<file path="src/rtl/io_pkg.sv">
// Shared constants for the board-input path: default conditioner sizing and
// the LSU input-buffer offsets within the 0x7800-0x781F window.
package io_pkg;

   localparam int unsigned IO_SW_WIDTH    = 32;
   localparam int unsigned IO_BTN_WIDTH   = 4;
   localparam int unsigned IO_TICK_CYCLES = 500_000;
   localparam int unsigned IO_DB_TICKS    = 4;

   // LSU input-buffer offsets, relative to the 0x7800 base
   localparam logic [4:0] SWITCH_ADDR = 5'h00;
   localparam logic [4:0] BUTTON_ADDR = 5'h10;

endpackage

</file>
<file path="src/rtl/debounce_bit.sv">
// One input bit: synchroniser chain followed by a tick-sampled debouncer.
// The level changes only after DB_TICKS consecutive ticks disagree with it.
module debounce_bit
   import io_pkg::*;
#(
   parameter int unsigned SYNC_STAGES = 2,
   parameter int unsigned DB_TICKS    = IO_DB_TICKS
) (
   input  logic i_clk,
   input  logic i_rst,
   input  logic tick,
   input  logic raw,
   output logic level,
   output logic rise
);

   localparam int unsigned    CNT_W    = $clog2(DB_TICKS);
   localparam logic [CNT_W-1:0] CNT_LAST = CNT_W'(DB_TICKS - 1);

   logic [SYNC_STAGES-1:0] chain;
   logic [CNT_W-1:0]       cnt;
   logic                   stb;
   logic                   synced;

   assign synced = chain[SYNC_STAGES-1];
   assign level  = stb;

   // Bring the asynchronous pin into the clock domain
   always_ff @(posedge i_clk or posedge i_rst) begin
      if (i_rst) begin
         chain <= '0;
      end else begin
         chain <= {chain[SYNC_STAGES-2:0], raw};
      end
   end

   // Count consecutive disagreeing samples; accept the new level on the last one
   always_ff @(posedge i_clk or posedge i_rst) begin
      if (i_rst) begin
         stb  <= 1'b0;
         cnt  <= '0;
         rise <= 1'b0;
      end else begin
         rise <= 1'b0;
         if (tick) begin
            if (synced == stb) begin
               cnt <= '0;
            end else if (cnt < CNT_LAST) begin
               cnt <= cnt + CNT_W'(1);
            end else begin
               stb  <= synced;
               cnt  <= '0;
               rise <= synced;
            end
         end
      end
   end

endmodule

</file>
<file path="src/rtl/io_input_conditioner.sv">
// Conditions raw switches and push-buttons for the LSU input buffer:
// button polarity fix-up, a shared sampling prescaler, and one debouncer per bit.
module io_input_conditioner
   import io_pkg::*;
#(
   parameter int unsigned SW_WIDTH       = IO_SW_WIDTH,
   parameter int unsigned BTN_WIDTH      = IO_BTN_WIDTH,
   parameter int unsigned SYNC_STAGES    = 2,
   parameter int unsigned TICK_CYCLES    = IO_TICK_CYCLES,
   parameter int unsigned DB_TICKS       = IO_DB_TICKS,
   parameter int unsigned BTN_ACTIVE_LOW = 1
) (
   input  logic                 i_clk,
   input  logic                 i_rst,
   input  logic [SW_WIDTH-1:0]  i_sw_raw,
   input  logic [BTN_WIDTH-1:0] i_btn_raw,
   output logic [SW_WIDTH-1:0]  o_io_sw,
   output logic [BTN_WIDTH-1:0] o_io_btn,
   output logic [BTN_WIDTH-1:0] o_btn_press
);

   localparam int unsigned      PRE_W    = $clog2(TICK_CYCLES);
   localparam logic [PRE_W-1:0] PRE_LAST = PRE_W'(TICK_CYCLES - 1);

   logic [PRE_W-1:0]     pre_cnt;
   logic                 tick;
   logic [BTN_WIDTH-1:0] btn_act;
   logic [SW_WIDTH-1:0]  sw_rise_unused;

   assign tick    = (pre_cnt == PRE_LAST);
   assign btn_act = (BTN_ACTIVE_LOW != 0) ? ~i_btn_raw : i_btn_raw;

   // Shared sample-tick prescaler, free-running 0..TICK_CYCLES-1
   always_ff @(posedge i_clk or posedge i_rst) begin
      if (i_rst) begin
         pre_cnt <= '0;
      end else if (tick) begin
         pre_cnt <= '0;
      end else begin
         pre_cnt <= pre_cnt + PRE_W'(1);
      end
   end

   // Switch bits: level only, press pulse not needed
   for (genvar g = 0; g < SW_WIDTH; g++) begin : g_sw
      debounce_bit #(
         .SYNC_STAGES (SYNC_STAGES),
         .DB_TICKS    (DB_TICKS)
      ) u_db (
         .i_clk (i_clk),
         .i_rst (i_rst),
         .tick  (tick),
         .raw   (i_sw_raw[g]),
         .level (o_io_sw[g]),
         .rise  (sw_rise_unused[g])
      );
   end

   // Button bits: active-high level plus press pulse
   for (genvar g = 0; g < BTN_WIDTH; g++) begin : g_btn
      debounce_bit #(
         .SYNC_STAGES (SYNC_STAGES),
         .DB_TICKS    (DB_TICKS)
      ) u_db (
         .i_clk (i_clk),
         .i_rst (i_rst),
         .tick  (tick),
         .raw   (btn_act[g]),
         .level (o_io_btn[g]),
         .rise  (o_btn_press[g])
      );
   end

endmodule

</file>
<file path="config.mk">
export PLATFORM = asap7
export DESIGN_NAME = io_input_conditioner
export DESIGN_NICKNAME = d
export VERILOG_FILES = /design/src/rtl/io_pkg.sv /design/src/rtl/debounce_bit.sv /design/src/rtl/io_input_conditioner.sv
export SDC_FILE = /design/constraint.sdc
export NUM_CORES = 1
export LEC_CHECK = 0
export ABC_AREA = 1
export BUFFER_PORTS_ARGS = -buffer_cell BUFx2_ASAP7_75t_R
export CORE_MARGIN = 1.5
export CORE_UTILIZATION = 50
export CORNER = TC
export DETAILED_ROUTE_END_ITERATION = 8
export PLACE_DENSITY = 0.72
export SYNTH_ARGS = -nofsm -noshare
export SYNTH_HDL_FRONTEND = slang
export SYNTH_SLANG_ARGS = --single-unit
</file>
<file path="constraint.sdc">
# times in ps, capacitances in fF
create_clock -name i_clk -period 540 [get_ports i_clk]
set_input_delay 54 -clock i_clk [delete_from_list [all_inputs] [get_ports i_clk]]
set_output_delay 54 -clock i_clk [all_outputs]
set_load 0.5 [all_outputs]
</file>
Word level (Yosys, flattened, before mapping)
Index checks and enable logic that the tools add are counted.
{"block": "classes", "n_addsub": 37, "mul": 0, "n_div": 0, "order_cmp": 36, "eq_ne": 37, "shift": 0, "n_mux": 85, "bitwise_logic": 73, "reduce_logical": 36}
{"cell": "2-bit two-way mux", "n": 72}
{"cell": "3-bit AND reduction", "n": 36}
{"cell": "2-bit by 1-bit adder with 2-bit output (second input constant)", "n": 36}
{"cell": "2-bit less-than comparator (second input constant)", "n": 36}
{"cell": "1-bit inverter", "n": 72}
{"cell": "1-bit equality test", "n": 36}
{"cell": "19-bit by 1-bit adder with 19-bit output (second input constant)", "n": 1}
{"cell": "19-bit equality test (second input constant)", "n": 1}
{"cell": "19-bit two-way mux", "n": 1}
{"cell": "1-bit two-way mux", "n": 12}
{"cell": "4-bit inverter", "n": 1}
{"block": "totals", "register_bits": 203, "latch_bits": 0, "mem_bits_rw": 0, "mem_bits_ro": 0, "inputBits": 38, "output_inout_bits": 40, "elab_cells": 417, "memories": 0}

Logic depth before layout (Yosys ltp)
Gate-level depths: netlist of the first run.
{"block": "depth", "depth_word": 4, "mapped_depth": 9, "mapped_depth_nobuf": 7}

By module
Synthesis of the first run repeated with hierarchy kept, for this count alone.
{"block": "hier_totals", "hier_cells": 1092, "area_unflattened_um2": 176.812}
{"mod": "debounce_bit", "instances": 36, "cells_each": 26, "area_per_inst_um2": 4.316, "seq_area_each_um2": 2.274}
{"mod": "io_input_conditioner", "instances": 1, "cells_each": 156, "area_per_inst_um2": 21.447, "seq_area_each_um2": 7.203}

Worst setup path after synthesis of the first run
OpenSTA, ideal clock, no wires.
{"block": "synth_timing", "path_kind": "register to register", "start": "reg pre_cnt[7]", "end": "reg g_btn[1].u_db.cnt[0]", "setup_time_ps": 26.8, "arrival_ps": 266.1, "required_ps": 513.2, "setup_slack_ps": 247.1, "stages_incl_launch_ff": 9, "n_path_buf": 1, "period_less_slack_ps": 292.9, "cell_sequence": "DFFASRHQNx1 -> NAND2x1 -> NOR2x2 -> NAND2x2 -> NOR2x2 -> NAND2x2 -> BUFx4f -> NAND2x1 -> OAI21x1"}
{"block": "synth_between", "elab_chain_cells": 1}
{"element": "start, declared", "line": "io_input_conditioner.sv:25", "text": "logic [PRE_W-1:0] pre_cnt;"}
{"element": "start signal, assigned", "line": "io_input_conditioner.sv:40", "text": "pre_cnt <= pre_cnt + PRE_W'(1);"}
{"element": "19-bit equality test", "line": "io_input_conditioner.sv:30", "text": "assign tick = (pre_cnt == PRE_LAST);"}
{"element": "end signal, assigned", "line": "debounce_bit.sv:49", "text": "cnt <= cnt + CNT_W'(1);"}
{"element": "end, declared", "line": "debounce_bit.sv:21", "text": "logic [CNT_W-1:0] cnt;"}
Every way passes these cells.
A chain may end at the register's enable or synchronous reset.

Worst setup path after layout of the first run
{"block": "layout_timing", "start": "reg pre_cnt[7]", "end": "reg g_sw[11].u_db.stb"}
{"block": "layout_between", "elab_chain_cells": 2}
{"element": "19-bit equality test", "line": "io_input_conditioner.sv:30"}
{"element": "3-bit AND reduction (no source line)"}
{"element": "end signal, assigned", "line": "debounce_bit.sv:51", "text": "stb <= synced;"}
{"element": "end, declared", "line": "debounce_bit.sv:22", "text": "logic stb;"}
Every way passes these cells.

==> results.cfg, run 1 <==
[synthesis]
synth-seq-cells = 203
synthFlopType = DFFASRHQNx1
ys_types = 26
yosysTopAreaCell = DFFASRHQNx1
post_synth.cell_area_avg_sq_um = 0.152
synth_cells = 1014
async_flop_share_pct = 100
synth_area_sq_um = 154
synth_top_area_share_pct = 50.1
yosys_warnings = 1
ys_seq_area_share_pct = 50.1
synth_area_leaders = DFFASRHQNx1, XNOR2x2, OAI21x1

[sta]
slew_headroom_pct = 16.2
post-route-min-period_ps = 373
post-route-period-util_pct = 69.1
worst_pin_slew_ps = 268
timing.final.hold_violations = 0
finClkSkew_ps = 7.95
slew_violations = 0
setup_viol = 0
fmax_mhz = 2680
rsz0062_at_grt = false
finalSetupTns_ps = 0

[placement]
dpl_cell_area_sq_um = 168
io_buffers = 77
place_hpwl_mm = 1.60
routabilityCongestion = 0.533

[run_status]
status = completed

[route]
wl_m3_mm = 1.23
dr_wl_m4_um = 175
ant_nets = 0
drtIter0Drc = 172
num_vias = 9106
drt_pass1_iterations = 4
vias_per_cell = 5.99
drt-m2-wl_um = 875
drt_drc_violations_left = 0
wl_mm = 2.35
wl_per_cell_um = 1.55

[final_layout]
finalNetCount = 1414
fill_cells = 1607
antennaDiodeCount = 0
final_area_sq_um = 183
drive_above_1_share_pct = 27.4
area_growth_pct = 18.9

[cts]
cts_buffers = 25
tritoncts = built
clk-insertion-delay-late_ps = 98
clockBufferDepth = 3
cts_num_sinks = 203
clkTransAtPathRegs_ps = 17
cts_root_buf = BUFx4
cts_resized = 0
htreeDepth = 1

[power]
power_density_mw_per_mm2 = 4030
p_leak_uw = 0.128
ir_worst_vdd_mv = 1.50

[global_route]
grt_max_degree = 99
grt-ovfl-total = 0
first_global_vias = 8824
grt_pass1_wl_mm = 4.03
track_usage_pct = 6.90

[setup_path]
rrSetupSlack_ps = 167
critPathLaunchType = flip-flop
cp.required_ps = 628
path_class = flip-flop to flip-flop
cp-end-kind = flip-flop
worst-path-max-fanout = 30
cp.arrival_ps = 461

[floorplan]
die_w_um = 20.5
dieArea_sq_um = 421
rows = 64
ioPinCount = 78
start_util_pct = 50.8
core_area_sq_um = 302
dieHeight_um = 20.5

[run]
max_cap_viol_count = 0

[hold_path]
hp-class = input port to flip-flop
[where the power goes]
part / total, uW / internal, uW / switching, uW / leakage (uW)
Combinational: 56.2 / 22.3 / 33.8 / 0.0873
Sequential: 293 / 288 / 4.36 / 0.0315
Clock: 388 / 229 / 159 / 0.00902
[sequential cells by signal, indices dropped and copies added, names as in the netlist]
| signal | count |
|---|---|
| g_btn.u_db.level | 4 |
| g_sw.u_db.chain | 64 |
| g_btn.u_db.chain | 8 |
| g_btn.u_db.cnt | 8 |
| g_sw.u_db.cnt | 64 |
| g_btn.u_db.rise | 4 |
| pre_cnt | 19 |
| g_sw.u_db.level | 32 |
[area by class of cell]
type	instances	area (sq um)	share of cell area (%)
sequential	203	77.0	42.1
tap	128	3.73	2.04
clock buffer	39	6.42	3.51
timing repair buffer	200	15.0	8.22
inverter	201	8.85	4.84
clock inverter	4	0.292	0.160
multi-input combinational	542	62.6	34.2
tie	203	8.88	4.86
[layer usage]
metal  vias to the layer above  global-route usage [%]
M7                           -                       0
M6                           0                       0
M5                           2                    1.53
M4                          86                    1.68
M3                         338                    14.7
M2                        5130                    15.7
M1                        3550                       -
[kinds of logic (layout without fill, tap and decap cells)]
family / after synthesis / after routing / share of synthesized area (%)
simple gates: 321 / 321 / 22.1
buf+inv: 268 / 444 / 9.17
flops: 203 / 203 / 50.1
compound gates: 139 / 139 / 10.0
xor+xnor: 82 / 82 / 8.56
other cells: 1 / 203 / 0.0285
[critical path, cell delays in order (launching register included)]
cell and delay, ps:
DFFASRHQNx1 78, NAND2x1 36, NOR2x2 26, NAND2x2 22, NOR3x2 75, BUFx3 71
NAND3x1 33, NAND2x2 11
[timing repair]
item / in CTS / in global routing
setup buffers: 0 / 0
hold buffers: 109 / 4
hold endpoints to repair: 72 / 4
[final timing paths]
kind                                                  from                          endpoint  depth (start not counted)
max                                   pre_cnt[7]$_DFF_PP0_   g_sw[11].u_db.level$_DFFE_PP0P_                          7
min                                           i_sw_raw[26]  g_sw[26].u_db.chain[0]$_DFF_PP0_                          4
max reg2reg                           pre_cnt[7]$_DFF_PP0_   g_sw[11].u_db.level$_DFFE_PP0P_                          7
min reg2reg                g_sw[9].u_db.chain[0]$_DFF_PP0_   g_sw[9].u_db.chain[1]$_DFF_PP0_                          1
max in group asynchronous                            i_rst  g_sw[23].u_db.cnt[0]$_DFFE_PP0P_                          5
min in group asynchronous                            i_rst  g_sw[13].u_db.chain[0]$_DFF_PP0_                          4
[through the flow]
| step | util (%) | cells | total power (uW) | setup WS (ps) | hold WS, ps |
|---|---|---|---|---|---|
| finish | 60.4 | 1520 | 737 | 167 | 6.02 |
| global route | 60.4 | 1520 | 763 | 152 | 0.150 |
| CTS | 60.3 | 1516 | 742 | 169 | 2.45 |
| detailed placement | 55.5 | 1364 | 342 | 170 | 47.0 |
| global placement | 55.5 | 1364 | 341 | 173 | 46.7 |
| floorplan | - | 1216 | 333 | 216 | 43.6 |
[cells in the final DEF (no fill, tap or decap), drive strengths merged]
| cell type | Yosys | final |
|---|---|---|
| XOR2 | 8 | 8 |
| XNOR2 | 74 | 74 |
| OR2 | 4 | 4 |
| OR4 | 4 | 4 |
| OAI21 | 99 | 99 |
| AND2 | 8 | 8 |
| AND4 | 5 | 5 |
| BUF | 67 | 239 |
| INV | 201 | 205 |
| OA21 | 5 | 5 |
| TIEHI | 1 | 203 |
| NOR3 | 9 | 9 |
| AO21 | 25 | 25 |
| NOR2 | 92 | 92 |
| NAND3 | 39 | 39 |
| AOI21 | 10 | 10 |
| NAND2 | 122 | 122 |
| OR3 | 32 | 32 |
| AND3 | 6 | 6 |
| DFFASRHQN | 203 | 203 |
[synth_stat cells, types with 3 or more instances]
master	count
AND2x2	8
NAND2x1	88
XNOR2x2	74
BUFx6f	3
OA21x2	5
BUFx2	53
AND4x1	5
NOR3x1	8
OAI21x1	99
NOR2x1	89
NAND3x1	39
AOI21x1	10
OR2x2	4
OR3x1	32
XOR2x2	8
DFFASRHQNx1	203
INVx1	201
AND3x1	6
BUFx3	10
AO21x1	25
NOR2x2	3
NAND2x2	34
OR4x1	4
Note: power is estimated with default switching activity, not from simulation.
==> run 2: changes to the inputs <==
--- a/config.mk
+++ b/config.mk
@@ -11,7 +11,7 @@
 export CORE_UTILIZATION = 50
 export CORNER = TC
 export DETAILED_ROUTE_END_ITERATION = 8
-export PLACE_DENSITY = 0.72
+export PLACE_DENSITY = 0.7
 export SYNTH_ARGS = -nofsm -noshare
 export SYNTH_HDL_FRONTEND = slang
 export SYNTH_SLANG_ARGS = --single-unit
==> constraint.sdc (replaced) <==
# times in ps, capacitances in fF
create_clock -name i_clk -period 380 [get_ports i_clk]
set_input_delay 38 -clock i_clk [delete_from_list [all_inputs] [get_ports i_clk]]
set_output_delay 38 -clock i_clk [all_outputs]
set_load 0.5 [all_outputs]
==> run 2 against run 1 <==
Against the previous run:
- critical path type unchanged
- core utilization up 0.79 points
- worst setup slack lost 120 ps
- wire length grew 3.4%
- largest cell class unchanged
- clock skew shrank 0.29 ps
- register-to-register slack got worse by 120 ps
- hold slack improved by 2.3 ps
==> results.cfg, run 2 (synthesis results as in run 1) <==
[cts]
htreeDepth = 1
clk-insertion-delay-late_ps = 98
clockBufferDepth = 3
clkTransAtPathRegs_ps = 15
tritoncts = built
cts_root_buf = BUFx4
cts_buffers = 25
cts_num_sinks = 203
cts_resized = 0

[final_layout]
seqCellArea_sq_um = 77.0
layout_common_cells = BUFx2, DFFASRHQNx1, TIEHIx1
final_area_sq_um = 185
finalNetCount = 1452
fin_cells = 1557
area_growth_pct = 20.5
final_common_cell = BUFx2
fill_cells = 1538
antennaDiodeCount = 0
drive_above_1_share_pct = 29.3
multi_input_area_sq_um = 62.6

[global_route]
first_global_vias = 8953
grt_pass1_wl_mm = 4.14
grt-ovfl-total = 0
track_usage_pct = 7.10
grt_max_degree = 77

[run_status]
status = completed

[route]
vias_per_cell = 5.97
num_vias = 9288
drtIter0Drc = 155
wl_mm = 2.43
drt_pass1_iterations = 3
wl_per_cell_um = 1.56
ant_nets = 0
drt_drc_violations_left = 0

[floorplan]
die_w_um = 20.5
ioPinCount = 78
dieArea_sq_um = 421
core_area_sq_um = 302
dieHeight_um = 20.5
rows = 64
start_util_pct = 50.8

[placement]
place_hpwl_mm = 1.62
place_inst = 1368
io_buffers = 77
dpl_cell_area_sq_um = 168
routabilityCongestion = 0.539

[power]
p_leak_uw = 0.130
power_density_mw_per_mm2 = 5520
ir_worst_vdd_mv = 2.17

[setup_path]
rr_endpoint = g_sw[24].u_db.level$_DFFE_PP0P_
slowest_delay_ps = 77
cp-end-kind = flip-flop
cpMaxStageDelayCell = DFFASRHQNx1
path_cells = NAND2x1, NOR2x2, NAND2x2, NOR3x2, BUFx6f, NAND3x1, NAND2x2
path_common_cell = NAND2x2
cp.arrival_ps = 417
worst-path-max-fanout = 64
cp.required_ps = 468
path_class = flip-flop to flip-flop
r2r_start = pre_cnt[7]$_DFF_PP0_
reg2regPathDepth = 7
critPathLaunchType = flip-flop
rrSetupSlack_ps = 51

[sta]
rsz0062_at_grt = false
post-route-period-util_pct = 86.4
setup_viol = 0
slew_headroom_pct = 44.5
finalSetupTns_ps = 0
post-route-min-period_ps = 329
finClkSkew_ps = 7.65
fmax_mhz = 3040
whs_ps = 8.28
timing.final.hold_violations = 0
slew_violations = 0
worst_pin_slew_ps = 178

[hold_path]
hp-class = input port to flip-flop
hp-start = i_btn_raw[3]
min_path_cells = 6
holdPathEnd = g_btn[3].u_db.chain[0]$_DFF_PP0_

[run]
max_cap_viol_count = 0
-- run 2: cell types whose count changed in the layout (fill, tap and decap cells not counted), sizes merged --
cell | previous run | this run
BUF | 239 | 278
INV | 205 | 203
-- run 2: what timing repair did --
item                                   CTS  global route
setup endpoints to repair                0             0
endpoints found under the hold margin  106             4
setup buffers                            0             0
hold buffers                           146             1
-- run 2: how the worst max path moves through the flow --
stage	slack, ps	endpoint	start
finish	51	g_sw[24].u_db.level$_DFFE_PP0P_	pre_cnt[7]$_DFF_PP0_
global route	44	g_sw[11].u_db.level$_DFFE_PP0P_	pre_cnt[7]$_DFF_PP0_
floorplan	72	g_btn[0].u_db.chain[0]$_DFF_PP0_	i_rst
CTS	63	g_sw[7].u_db.level$_DFFE_PP0P_	pre_cnt[9]$_DFF_PP0_
detailed placement	62	g_sw[4].u_db.level$_DFFE_PP0P_	pre_cnt[7]$_DFF_PP0_
global placement	67	g_sw[5].u_db.level$_DFFE_PP0P_	pre_cnt[7]$_DFF_PP0_
-- run 2: cell type report --
type                       instances  area share, %
tap                              128           2.02
timing repair buffer             238           9.64
inverter                         201           4.78
multi-input combinational        542           33.8
sequential                       203           41.6
tie                              203           4.80
clock inverter                     2         0.0867
clock buffer                      40           3.29
-- run 2: where the power goes --
part / internal [uW] / switching [uW] / leakage [uW]
clock network: 301 / 218 / 0.00825
logic: 36.8 / 49.9 / 0.0900
registers: 410 / 6.28 / 0.0315
total: 747 / 274 / 0.130
-- run 2: routing by layer --
metal	GRT usage (%)	wire (um)	share of wire, %	up-vias
M7	0	0	0	-
M6	0	0	0	0
M5	1.53	68	2.8	0
M4	1.69	168	6.9	80
M3	15.8	1300	54	342
M2	15.4	891	37	5241
M1	-	-	-	3625
-- run 2: critical path: cells and delay by family, from the launching register on --
family | cells | cell delay, ps
and+or+nand+nor | 6 | 164
DFF | 1 | 77
buffers and inverters | 1 | 50
-- run 2: stage by stage --
step / util (%) / setup slack, ps / total power [uW]
final: 61.2 / 51.5 / 1020
after global routing: 61.2 / 44.3 / 1060
after CTS: 61.2 / 62.6 / 1030
after detailed placement: 55.6 / 62.2 / 486
after global placement: 55.6 / 67.0 / 486
after floorplan: - / 72.1 / 473
==> run 3: changes to the inputs <==
--- a/config.mk
+++ b/config.mk
@@ -5,7 +5,6 @@
 export SDC_FILE = /design/constraint.sdc
 export NUM_CORES = 1
 export LEC_CHECK = 0
-export ABC_AREA = 1
 export BUFFER_PORTS_ARGS = -buffer_cell BUFx2_ASAP7_75t_R
 export CORE_MARGIN = 1.5
 export CORE_UTILIZATION = 50
==> run 3 against run 2 <==
Against the previous run:
- sequential power barely moved
- clock skew fell by 0.37 ps
- critical path type unchanged
- fmax fell by 4.6%
- highest routed layer unchanged
- critical endpoint is now pre_cnt[18]$_DFF_PP0_
==> results.cfg, run 3 <==
[synthesis]
synth-seq-cells = 203
synth_area_leaders = DFFASRHQNx1, XOR2x2, INVx1
synth.most_common_cell = DFFASRHQNx1
async_flop_share_pct = 100
synth_area_sq_um = 131
netlist_top_cells_count = DFFASRHQNx1, INVx1, AND3x1
post_synth.cell_area_avg_sq_um = 0.160
ys_seq_area_share_pct = 59.0
synth_top_area_share_pct = 59.0
yosys_warnings = 1
synth_cells = 816
synthFlopType = DFFASRHQNx1
ys_types = 27
yosysTopAreaCell = DFFASRHQNx1

[sta]
worst_pin_slew_ps = 188
rsz0062_at_grt = false
fmax_mhz = 2900
slew_violations = 0
post-route-min-period_ps = 344
setup_viol = 0
slew_headroom_pct = 41.1
timing.final.hold_violations = 0
post-route-period-util_pct = 90.6
finalSetupTns_ps = 0
finClkSkew_ps = 7.28

[cts]
tritoncts = built
cts_buffers = 25
cts_root_buf = BUFx4
cts_hold_buf = 146
clockBufferDepth = 3
clk-insertion-delay-late_ps = 96
cts_resized = 0
clkTransAtPathRegs_ps = 16
htreeDepth = 1
postCtsSetupRepairBufs = 0
cts_num_sinks = 203

[power]
ir_worst_vdd_mv = 4.29
power_density_mw_per_mm2 = 6470
p_leak_uw = 0.114

[global_route]
grt-ovfl-total = 0
grt_max_degree = 67
track_usage_pct = 7.75
grt_pass1_wl_mm = 3.85
first_global_vias = 8308

[floorplan]
die_w_um = 19.2
rows = 59
core_area_sq_um = 256
dieArea_sq_um = 367
start_util_pct = 50.9
ioPinCount = 78
dieHeight_um = 19.2

[hold_path]
hp-class = input port to flip-flop

[route]
ant_nets = 0
drt_pass1_iterations = 4
wl_mm = 2.36
drtIter0Drc = 255
drt-m2-wl_um = 835
vias_per_cell = 6.48
num_vias = 8802
dr_wl_m4_um = 238
drt_drc_violations_left = 0
wl_per_cell_um = 1.73
wl_m3_mm = 1.20

[run_status]
status = completed

[final_layout]
final_common_cell = BUFx2
fill_cells = 1290
layout_common_cells = BUFx2, DFFASRHQNx1, TIEHIx1
antennaDiodeCount = 0
area_growth_pct = 25.0
fin_util_pct = 63.6
finalNetCount = 1261
drive_above_1_share_pct = 31.1

[placement]
place_hpwl_mm = 1.48
routabilityCongestion = 0.537
io_buffers = 77

[setup_path]
worst-path-max-fanout = 7
cp.buffers_inverters = 0
slowest_delay_ps = 75
cp.arrival_ps = 419
cpMaxStageDelayCell = OR5x2
critPathTopFamily = simple AND/OR/NAND/NOR gates
path_class = flip-flop to flip-flop
path_cells = OR5x2, OR4x1, OR5x1, XOR2x2, AND2x4
cp-end-kind = flip-flop
cp.required_ps = 454
critPathLaunchType = flip-flop

[run]
max_cap_viol_count = 0
## run 3: changes by cell type in the layout (fill, tap and decap cells not counted), sizes merged, moves of 38 or more
cell | before | now
OAI21 | 99 | 5
NAND2 | 122 | 31
INV | 203 | 158
AND3 | 6 | 69
NAND3 | 39 | 1
XNOR2 | 74 | 2
NOR2 | 92 | 21
## run 3: power by group
part           internal [uW]  switching (uW)  total (uW)
registers                410            6.46         416
logic                   33.5            42.2        75.7
clock network            341             222         563
total                    785             270        1060
## run 3: tightest hold or removal path, stage by stage
cell and delay (ps):
BUFx2 13, BUFx2 15, BUFx2 15, BUFx2 16, INVx1 6, BUFx2 17
## run 3: path summary, 6_finish.rpt
kind | cells past startpoint | start | endpoint | slack (ps)
worst max-delay path | 5 | pre_cnt[1]$_DFF_PP0_ | pre_cnt[18]$_DFF_PP0_ | 36
worst min-delay path | 6 | i_btn_raw[2] | g_btn[2].u_db.chain[0]$_DFF_PP0_ | 10
worst max register to register | 5 | pre_cnt[1]$_DFF_PP0_ | pre_cnt[18]$_DFF_PP0_ | 36
worst min register to register | 1 | g_sw[25].u_db.chain[0]$_DFF_PP0_ | g_sw[25].u_db.chain[1]$_DFF_PP0_ | 42
max in group asynchronous | 6 | i_rst | g_sw[19].u_db.chain[1]$_DFF_PP0_ | 270
min in group asynchronous | 5 | i_rst | g_sw[0].u_db.chain[0]$_DFF_PP0_ | 12
## run 3: logic make-up (layout without fill, tap and decap cells)
group / count (synthesis) / in the layout / synth area share [%]
other: 1 / 203 / 0.0335
buffers and inverters: 223 / 446 / 9.03
AOI/OAI and AO/OA: 125 / 125 / 10.2
and+or+nand+nor: 218 / 218 / 16.1
xor gates and xnor gates: 46 / 46 / 5.65
DFF: 203 / 203 / 59.0
## run 3: layer usage
metal  up-vias  track usage (%)  part of all wire [%]
M4          85             2.25                    10
M7           -                0                     0
M6           0                0                     0
M5           0             1.79                   3.5
M3         498             16.4                    51
M2        4931             17.5                    35
M1        3288                -                     -
## run 3: area by class of cell
class                           instances  area (sq um)  area share [%]
Clock buffer                           44          6.88            4.22
Clock inverter                          1        0.0729          0.0447
Inverter                              157          6.93            4.25
Multi-Input combinational cell        389          41.7            25.6
Sequential cell                       203          77.0            47.2
Tap cell                              118          3.44            2.11
Tie cell                              203          8.88            5.44
Timing Repair Buffer                  244          18.3            11.2
## run 3: per-stage QoR
stage          instances  hold slack (ps)  total power, uW  area (sq um)  setup slack, ps
3_5_place_dp        1167             43.5              475           145             43.4
5_1_grt             1359             4.90             1090           163             28.9
2_1_floorplan       1018             27.6              463           139             48.4
3_3_place_gp        1167             43.4              475           145             45.0
6_report            1359             9.62             1060           163             35.7
4_1_cts             1358            0.122             1060           163             36.0
